===== src/rtl/id_pkg.sv =====
// Shared types and constants for the ID-stage RAW scoreboard.
package id_pkg;

    localparam int REG_NUM = 32;

    localparam logic [6:0] OP_LUI    = 7'b0110111;
    localparam logic [6:0] OP_AUIPC  = 7'b0010111;
    localparam logic [6:0] OP_JAL    = 7'b1101111;
    localparam logic [6:0] OP_JALR   = 7'b1100111;
    localparam logic [6:0] OP_BRANCH = 7'b1100011;
    localparam logic [6:0] OP_LOAD   = 7'b0000011;
    localparam logic [6:0] OP_STORE  = 7'b0100011;
    localparam logic [6:0] OP_IMM    = 7'b0010011;
    localparam logic [6:0] OP_REG    = 7'b0110011;

    typedef struct packed {
        logic       vld;
        logic [4:0] rd;
    } sb_entry_t;

    // U-type and JAL carry immediate bits where rs1 would sit.
    function automatic logic uses_rs1(input logic [6:0] opcode);
        return !((opcode == OP_LUI) || (opcode == OP_AUIPC) || (opcode == OP_JAL));
    endfunction

endpackage


===== src/rtl/sb_match.sv =====
// Compares one source register against every tracked in-flight destination.
module sb_match
    import id_pkg::*;
#(
    parameter int NUM_STAGES = 3
) (
    input  sb_entry_t [NUM_STAGES-1:0] entries,
    input  logic      [4:0]            src,
    output logic                       hit
);

    always_comb begin
        hit = 1'b0;
        for (int k = 0; k < NUM_STAGES; k++) begin
            if (entries[k].vld && (entries[k].rd == src)) begin
                hit = 1'b1;
            end
        end
        if (src == 5'd0) begin
            hit = 1'b0;
        end
    end

endmodule


===== src/rtl/id_scoreboard.sv =====
// RAW hazard scoreboard for the non-forwarding 5-stage pipeline (ID stage).
// Optional macro SCOREBOARD_RF_WRFIRST_EN: write-first RF, WB entry not counted.
module id_scoreboard
    import id_pkg::*;
#(
    parameter int NUM_STAGES = 3,
    parameter int CNT_W      = 32
) (
    input  logic               i_clk,
    input  logic               i_rst_n,
    input  logic [31:0]        i_instr,
    input  logic               i_insn_vld,
    input  logic               i_rd_wren,
    input  logic               i_is_rs2,
    input  logic               i_flush,
    output logic               o_stall,
    output logic               o_bubble,
    output logic [REG_NUM-1:0] o_pending,
    output logic [CNT_W-1:0]   o_stall_cnt
);

    sb_entry_t [NUM_STAGES-1:0] entry;
    sb_entry_t [NUM_STAGES-1:0] visible;
    sb_entry_t                  new_entry;

    logic [6:0] opcode;
    logic [4:0] rs1;
    logic [4:0] rs2;
    logic [4:0] rd;
    logic       rs1_hit;
    logic       rs2_hit;
    logic       hazard;
    logic       issue;
    logic       unused_instr_bits;

    assign opcode            = i_instr[6:0];
    assign rd                = i_instr[11:7];
    assign rs1               = i_instr[19:15];
    assign rs2               = i_instr[24:20];
    assign unused_instr_bits = ^{i_instr[31:25], i_instr[14:12]};

    always_comb begin
        visible = entry;
`ifdef SCOREBOARD_RF_WRFIRST_EN
        visible[NUM_STAGES-1].vld = 1'b0;
`else
`endif
    end

    sb_match #(.NUM_STAGES(NUM_STAGES)) u_match_rs1 (
        .entries (visible),
        .src     (rs1),
        .hit     (rs1_hit)
    );

    sb_match #(.NUM_STAGES(NUM_STAGES)) u_match_rs2 (
        .entries (visible),
        .src     (rs2),
        .hit     (rs2_hit)
    );

    // A flush kills the ID instruction, so it overrides any hazard.
    assign hazard   = i_insn_vld && ((uses_rs1(opcode) && rs1_hit) || (i_is_rs2 && rs2_hit));
    assign o_stall  = hazard && !i_flush;
    assign o_bubble = o_stall || i_flush;
    assign issue    = i_insn_vld && !o_stall && !i_flush;

    always_comb begin
        new_entry.vld = issue && i_rd_wren && (rd != 5'd0);
        new_entry.rd  = rd;
    end

    always_comb begin
        o_pending = '0;
        for (int k = 0; k < NUM_STAGES; k++) begin
            if (visible[k].vld) begin
                o_pending[visible[k].rd] = 1'b1;
            end
        end
        o_pending[0] = 1'b0;
    end

    always_ff @(posedge i_clk or negedge i_rst_n) begin
        if (!i_rst_n) begin
            entry <= '0;
        end else begin
            for (int k = NUM_STAGES - 1; k >= 1; k--) begin
                entry[k] <= entry[k-1];
            end
            entry[0] <= new_entry;
        end
    end

    always_ff @(posedge i_clk or negedge i_rst_n) begin
        if (!i_rst_n) begin
            o_stall_cnt <= '0;
        end else if (o_stall && (o_stall_cnt != {CNT_W{1'b1}})) begin
            o_stall_cnt <= o_stall_cnt + {{(CNT_W-1){1'b0}}, 1'b1};
        end
    end

endmodule


===== config.mk =====
export PLATFORM = ihp-sg13g2
export DESIGN_NAME = id_scoreboard
export DESIGN_NICKNAME = d
export VERILOG_FILES = /design/src/rtl/id_pkg.sv /design/src/rtl/sb_match.sv /design/src/rtl/id_scoreboard.sv
export SDC_FILE = /design/constraint.sdc
export NUM_CORES = 1
export LEC_CHECK = 0
export ABC_CLOCK_PERIOD_IN_PS = 1800
export BUFFER_PORTS_ARGS = -buffer_cell sg13g2_buf_2
export CAP_MARGIN = 15
export CORE_MARGIN = 25
export CORE_UTILIZATION = 35
export DETAILED_ROUTE_END_ITERATION = 10
export GPL_TIMING_DRIVEN = 0
export PLACE_DENSITY = 0.55
export SYNTH_ARGS = -nofsm -noshare
export SYNTH_HDL_FRONTEND = slang
export SYNTH_SLANG_ARGS = --single-unit

===== constraint.sdc =====
create_clock -name i_clk -period 1.8 [get_ports i_clk]
set_input_delay 0.36 -clock i_clk [delete_from_list [all_inputs] [get_ports i_clk]]
set_output_delay 0.36 -clock i_clk [all_outputs]
set_load 0.01 [all_outputs]

==> results of run 1 <==
## power groups by stage
stage          clock [uW]  sequential, uW  combinational (uW)
2_1_floorplan           0            1550                 105
3_3_place_gp            0            1550                 181
3_5_place_dp            0            1550                 192
4_1_cts               448            1530                 197
5_1_grt               489            1530                 223
6_report              433            1530                 205
## worst paths after layout
kind,startpoint,endpoint,slack [ns],depth (start not counted)
max in group asynchronous,i_rst_n,entry[1],0.69,5
worst max-delay path,entry[16],o_stall_cnt[18],0.10,12
worst min-delay path,entry[3],entry[9],0.21,0
worst min register to register,entry[3],entry[9],0.21,0
worst max register to register,entry[16],o_stall_cnt[18],0.10,12
min in group asynchronous,i_rst_n,o_stall_cnt[9],0.60,3
## repair_timing
item                                    4_1_cts  5_1_grt
endpoints found under the setup margin       20       21
pin swaps                                     6       13
hold endpoints to repair                      0        0
resized for setup                            15       16
setup buffers                                 4        6
## routing by layer
metal	vias to the layer above	wire length (um)	share of wire	track usage
Metal3	97	6960	0.47	0.101
Metal4	0	640	0.043	0.00184
Metal2	1399	7230	0.49	0.148
Metal5	-	0	0	0
Metal1	1575	-	-	-
## worst register-to-register path, stage by stage (launching register included)
cell	delay, ns
dfrbpq_2	0.19
buf_8	0.08
buf_16	0.08
xor2_1	0.10
nor4_2	0.15
a22oi_1	0.09
a21o_2	0.18
a221oi_1	0.17
buf_4	0.15
buf_8	0.08
buf_16	0.07
nand4_1	0.11
xnor2_1	0.12
## flip-flops by register name, indices dropped and copies added (netlist names)
name and flops:
entry 18, o_stall_cnt 32
## stage by stage
stage	worst slack (ns)	hold slack [ns]	utilization	instance area, um2
CTS	0.00170	0.213	0.439	7050
floorplan	0.237	0.192	-	5840
global route	0.00856	0.199	0.448	7190
detailed placement	-0.269	0.198	0.423	6790
global placement	-0.0252	0.195	0.416	6680
finish	0.104	0.210	0.448	7190
## cell usage after synthesis, types with 7 or more instances
library cell  number  area share
nor2_1             8      0.0099
and2_1            21       0.033
nor3_1             9       0.014
nand3_1           22       0.034
o21ai_1           16       0.025
and3_1            12       0.026
xnor2_1           32       0.079
xor2_1            26       0.065
buf_8              8       0.032
nor4_1             7       0.013
buf_1              7      0.0087
inv_1             16       0.015
nor2b_1           15       0.023
dfrbpq_1          50        0.42
a22oi_1           34       0.063
nand2_1           55       0.068
## area by class of cell
type | count | area share
Buffer | 21 | 0.0431
Clock buffer | 9 | 0.0182
Clock inverter | 6 | 0.00454
Inverter | 16 | 0.0121
Multi-Input combinational cell | 283 | 0.421
Sequential cell | 50 | 0.341
Tie cell | 1 | 0.00101
Timing Repair Buffer | 117 | 0.158
## cell families after synthesis
| family | count (synthesis) | share of synthesized area |
|---|---|---|
| flops | 50 | 0.419 |
| other cells | 1 | 0.00124 |
| compound gates | 58 | 0.104 |
| simple gates | 166 | 0.260 |
| mux | 1 | 0.00311 |
| xor+xnor | 58 | 0.144 |
| buf+inv | 37 | 0.0680 |
==> impl_summary.log, run 1 <==
INFO  metric taps = 0
INFO  metric input_output_buffers = ~90
INFO  metric drive_above_1_share = 0.270
INFO  metric hp-class = register to register
INFO  metric gp_congestion = 0.516
INFO  metric clkPwrFrac = 0.199
INFO  metric dieHeight = around 180 um
INFO  metric final_max_slew_viol_count = 0
INFO  metric ys_ff_latch = 50
INFO  metric tightestPinTransition = roughly 0.39 ns
INFO  metric slew_headroom = 0.843
INFO  metric grt.total_usage = 0.0613
INFO  metric ys_types = 32
INFO  metric fmaxAchievable = 589 MHz
INFO  metric setup.worst_path.class = register to register
INFO  metric setup_total_negative_slack = 0 ns
INFO  metric syn2layout_area_growth = 23.1%
INFO  metric clk_latency = about 0.23 ns
INFO  metric multi_input_comb_area = just over 3000 um2
INFO  metric vdd_drop_max = 2860 uV
INFO  metric postSynthNetCount = 409
INFO  metric layout.cells.most_common = buf_2
INFO  metric grt_antenna_before_repair = 0
INFO  metric final.setup_skew = ~0.0063 ns
INFO  metric maxCapViolations = 0
INFO  metric clk_pin_slew = 0.05 ns
INFO  metric worst_endpoint_data_arrival_time = 1.81 ns
INFO  metric critical_path.n_buffers_inverters = 5
INFO  metric sw_share = 0.169
INFO  metric floorplan.die_area = between 30,000 and 40,000 um2
INFO  metric post_syn_instances = 371
INFO  metric synth_area = slightly below 6000 um2
INFO  metric grt_first_pass_wirelength = roughly 22,000 um
INFO  metric globalRouteOverflowTotal = 0
INFO  metric critical-path-max-stage-delay = about 0.19 ns
INFO  metric layout.area.seq = ~2500 um2
INFO  metric number_of_global_route_vias_before_repair = 3,217
INFO  metric p_leak = slightly below 0.6 uW
INFO  metric placeableCoreArea = 16,000 um2
INFO  metric post_layout_nonfiller_instances = a little over 500
INFO  metric p_total = 2170 uW
INFO  metric p_seq_frac = 0.706
INFO  metric ant_nets = 0
INFO  metric rsz0062_at_grt = no
INFO  metric routed_wire_length = ~15,000 um
INFO  metric timing.critical_path.cells = buf_8 -> buf_16 -> xor2_1 -> nor4_2 -> a22oi_1 -> a21o_2 -> a221oi_1 -> buf_4 -> buf_8 -> buf_16 -> nand4_1 -> xnor2_1
INFO  metric crit_path_start_kind = register
INFO  metric yosysWarnings = 1
INFO  metric outcome = finished clean
INFO  metric part_of_the_power_in_combinational_logic = 0.094
INFO  metric fanout_violations = 0
INFO  metric grt_start_max_net_pins = 9
INFO  metric post-dp-hpwl = 11,800 um
INFO  metric fillers = 1,014
INFO  metric placement_rows = 33
INFO  metric crit_slowest_cell = dfrbpq_2
INFO  metric layout.cells.most_common_list = 95 x buf_2, 54 x nand2_1, 46 x dfrbpq_1
INFO  metric cts_hold_buffers = 0
INFO  metric power_density = 302 nW/um2
INFO  metric post-place-cells = roughly 480
INFO  metric final_hold_viol_count = 0
INFO  metric clkSinkCount = 50
INFO  metric postSynth.topFlopCell = dfrbpq_1
INFO  metric cts-root-to-sink-buffers = 2
INFO  metric cts_buffers = 9
INFO  metric vias_per_cell = between 6 and 7
INFO  metric cellInternalPower = about 1800 uW
INFO  metric num-nets-final = approximately 540
INFO  metric cts_root_buffer = buf_4
INFO  metric number_of_antenna_cells_inserted = 0
INFO  metric h-tree-depth = 3
INFO  metric vias = slightly above 3k
INFO  metric min_period = around 1.7 ns
INFO  metric cp.required = roughly 1.9 ns
INFO  metric drcViolationCount = 0
INFO  metric cts_tree = done
INFO  metric switching_power = approximately 370 uW
INFO  metric number_of_iterations_in_the_first_detailed_routing_pass = 4
INFO  metric critical_path_peak_fanout = 8
INFO  metric critical_path.endpoint_type = register
INFO  metric die-width = roughly 180 um
INFO  metric per_instance_average_area_after_synthesis = roughly 16 um2
INFO  metric timing.final.setup_violations = 0
INFO  metric critPathTopFamily = buffers and inverters
INFO  metric synth_sequential_area_ratio = 0.419
INFO  metric routed_wire_length_per_instance = 29.5 um
INFO  metric detailedRoute.firstIterationViolations = about 180
INFO  metric effective_utilization_at_floorplan = 0.364
INFO  metric final.period_utilization = 0.942
INFO  metric io-pin-count = 104
Power figures use the tool's default switching activity.
==> inputs of run 2 (changes only) <==
ABC_CLOCK_PERIOD_IN_PS = 1700   (was 1800)
clock period = 1.7 ns   (was 1.8 ns; I/O delays follow)
==> impl_summary.log, run 2 (same netlist as run 1, synthesis figures left out) <==
INFO  metric outcome = finished clean
INFO  metric detailroute.wirelength.metal4 = a little under 600 um
INFO  metric globalRouteOverflowTotal = 0
INFO  metric input_output_buffers = 92
INFO  metric worst_endpoint_data_arrival_time = between 1.5 and 2 ns
INFO  metric number_of_antenna_cells_inserted = 0
INFO  metric grt_antenna_before_repair = 0
INFO  metric fmaxAchievable = 596 MHz
INFO  metric routed_wire_length = approximately 15,000 um
INFO  metric num-nets-final = between 500 and 600
INFO  metric cp_num_cells = 11
INFO  metric cts_hold_buffers = 0
INFO  metric cts_tree = done
INFO  metric setup_total_negative_slack = 0 ns
INFO  metric fanout_violations = 0
INFO  metric vdd_drop_max = between 3000 and 4000 uV
INFO  metric timing.final.setup_violations = 0
INFO  metric detailedRoute.firstIterationViolations = between 150 and 200
INFO  metric cp.required = about 1.8 ns
INFO  metric clkSinkCount = 50
INFO  metric final_max_slew_viol_count = 0
INFO  metric detail_route.wirelength.metal2 = around 7400 um
INFO  metric setup.worst_path.class = register to register
INFO  metric vias = about 3.1k
INFO  metric placeableCoreArea = around 16,000 um2
INFO  metric clk_pin_slew = 0.05 ns
INFO  metric timing.critical_path.cells = buf_16 -> xor2_1 -> nor4_2 -> a22oi_1 -> a21o_2 -> a221oi_1 -> buf_4 -> buf_8 -> buf_16 -> nand4_1 -> xnor2_1
INFO  metric drcViolationCount = 0
INFO  metric min_period = 1.68 ns
INFO  metric placement_rows = 33
INFO  metric critical_path.endpoint_type = register
INFO  metric tightestPinTransition = about 0.43 ns
INFO  metric h-tree-depth = 3
INFO  metric timing.hold.worst_path_depth = 1
INFO  metric post-dp-hpwl = around 12,000 um
INFO  metric crit_path_start_kind = register
INFO  metric hp-class = input port to register
INFO  metric flip_flop_count_of_the_largest_register_after_layout = 32
INFO  metric maxCapViolations = 0
INFO  metric vias_per_cell = 6.11
INFO  metric syn2layout_area_growth = 25.6%
INFO  metric cts_buffers = 9
INFO  metric critical-path-max-stage-delay = approximately 0.22 ns
INFO  metric io-pin-count = ~100
INFO  metric rsz0062_at_grt = yes
INFO  metric grt_start_max_net_pins = 9
INFO  metric top_register = o_stall_cnt
INFO  metric number_of_global_route_vias_before_repair = roughly 3.2k
INFO  metric routed_wire_length_per_instance = a little under 30 um
INFO  metric final.setup_skew = around 0.0062 ns
INFO  metric clk_latency = about 0.23 ns
INFO  metric metal3RoutedLength = 7030 um
INFO  metric floorplan.die_area = between 30,000 and 40,000 um2
INFO  metric final_core_util = 0.457
INFO  metric slew_headroom = 0.830
INFO  metric cts-root-to-sink-buffers = 2
INFO  metric final.period_utilization = 0.987
INFO  metric grt_first_pass_wirelength = around 22,000 um
INFO  metric final_hold_viol_count = 0
INFO  metric grt.total_usage = 0.0613
INFO  metric timing.reg2reg.worst_path_depth = 11
INFO  metric critical_path_peak_fanout = 8
INFO  metric taps = 0
INFO  metric number_of_iterations_in_the_first_detailed_routing_pass = 5
INFO  metric layout.cells.most_common_list = 94 x buf_2, 51 x nand2_1, 45 x dfrbpq_1
INFO  metric crit_path_frequent_cell = buf_16
INFO  metric reg.largest.list = o_stall_cnt: 32 flops, entry: 18 flops
INFO  metric cts_root_buffer = buf_4
INFO  metric ant_nets = 0
INFO  metric dieHeight = approximately 180 um
INFO  metric critPathTopFamily = compound AO/OA/AOI/OAI gates
INFO  metric effective_utilization_at_floorplan = 0.364
INFO  metric drive_above_1_share = 0.282
INFO  metric layout.cells.most_common = buf_2
INFO  metric critical_path.n_buffers_inverters = 4
INFO  metric crit_slowest_cell = dfrbpq_2
INFO  metric die-width = around 180 um
INFO  metric gp_congestion = 0.516
INFO  metric power_density = 315 nW/um2
INFO  metric p_leak = between 0.5 and 0.6 uW
[run 2: area by class of cell]
class	instances	area, um2
Buffer	18	270
Clock buffer	9	131
Clock inverter	6	32.7
Fill cell	1003	8710
Inverter	16	87.1
Multi-Input combinational cell	283	3060
Sequential cell	50	2460
Tie cell	1	7.26
Timing Repair Buffer	124	1290
[run 2: final timing paths]
check                      slack (ns)         endpoint        from
min                              0.20         entry[1]  i_instr[8]
max reg2reg                      0.02  o_stall_cnt[18]    entry[9]
max in group asynchronous        0.61         entry[1]     i_rst_n
min reg2reg                      0.21         entry[7]    entry[1]
min in group asynchronous        0.59  o_stall_cnt[10]     i_rst_n
max                              0.02  o_stall_cnt[18]    entry[9]
[run 2: timing repair]
item | in CTS | in global routing
setup buffers | 6 | 11
resized for setup | 30 | 17
pin swaps | 13 | 15
hold endpoints to repair | 0 | 0
endpoints found under the setup margin | 34 | 34
[run 2: worst register-to-register path: cells and delay by family (launching register included)]
family	cells	stage delay, ns
buffers and inverters	4	0.39
flip-flops	1	0.22
AND/OR/NAND/NOR	2	0.27
AO/OA/AOI/OAI	3	0.45
XOR/XNOR	2	0.24
[run 2: report_power, final]
part           internal, uW  switching (uW)
Combinational           110             117
Clock                   206             253
Sequential             1600            25.0
Total                  1920             394
[run 2: per-stage QoR]
stage | total power, uW | hold slack [ns] | instance area [um2] | worst slack, ns | std cells
floorplan | 1750 | 0.192 | 5840 | 0.157 | 371
global placement | 1830 | 0.195 | 6680 | -0.105 | 463
detailed placement | 1850 | 0.198 | 6790 | -0.361 | 479
CTS | 2310 | 0.193 | 7200 | -0.0651 | 500
global route | 2390 | 0.178 | 7340 | -0.0798 | 507
finish | 2310 | 0.205 | 7340 | 0.0226 | 507
[run 2: per-layer routing]
layer,vias to the layer above,share of wire,track usage
Metal1,1578,-,-
Metal2,1417,0.49,0.148
Metal3,103,0.47,0.100
Metal4,0,0.038,0.00170
Metal5,-,0,0
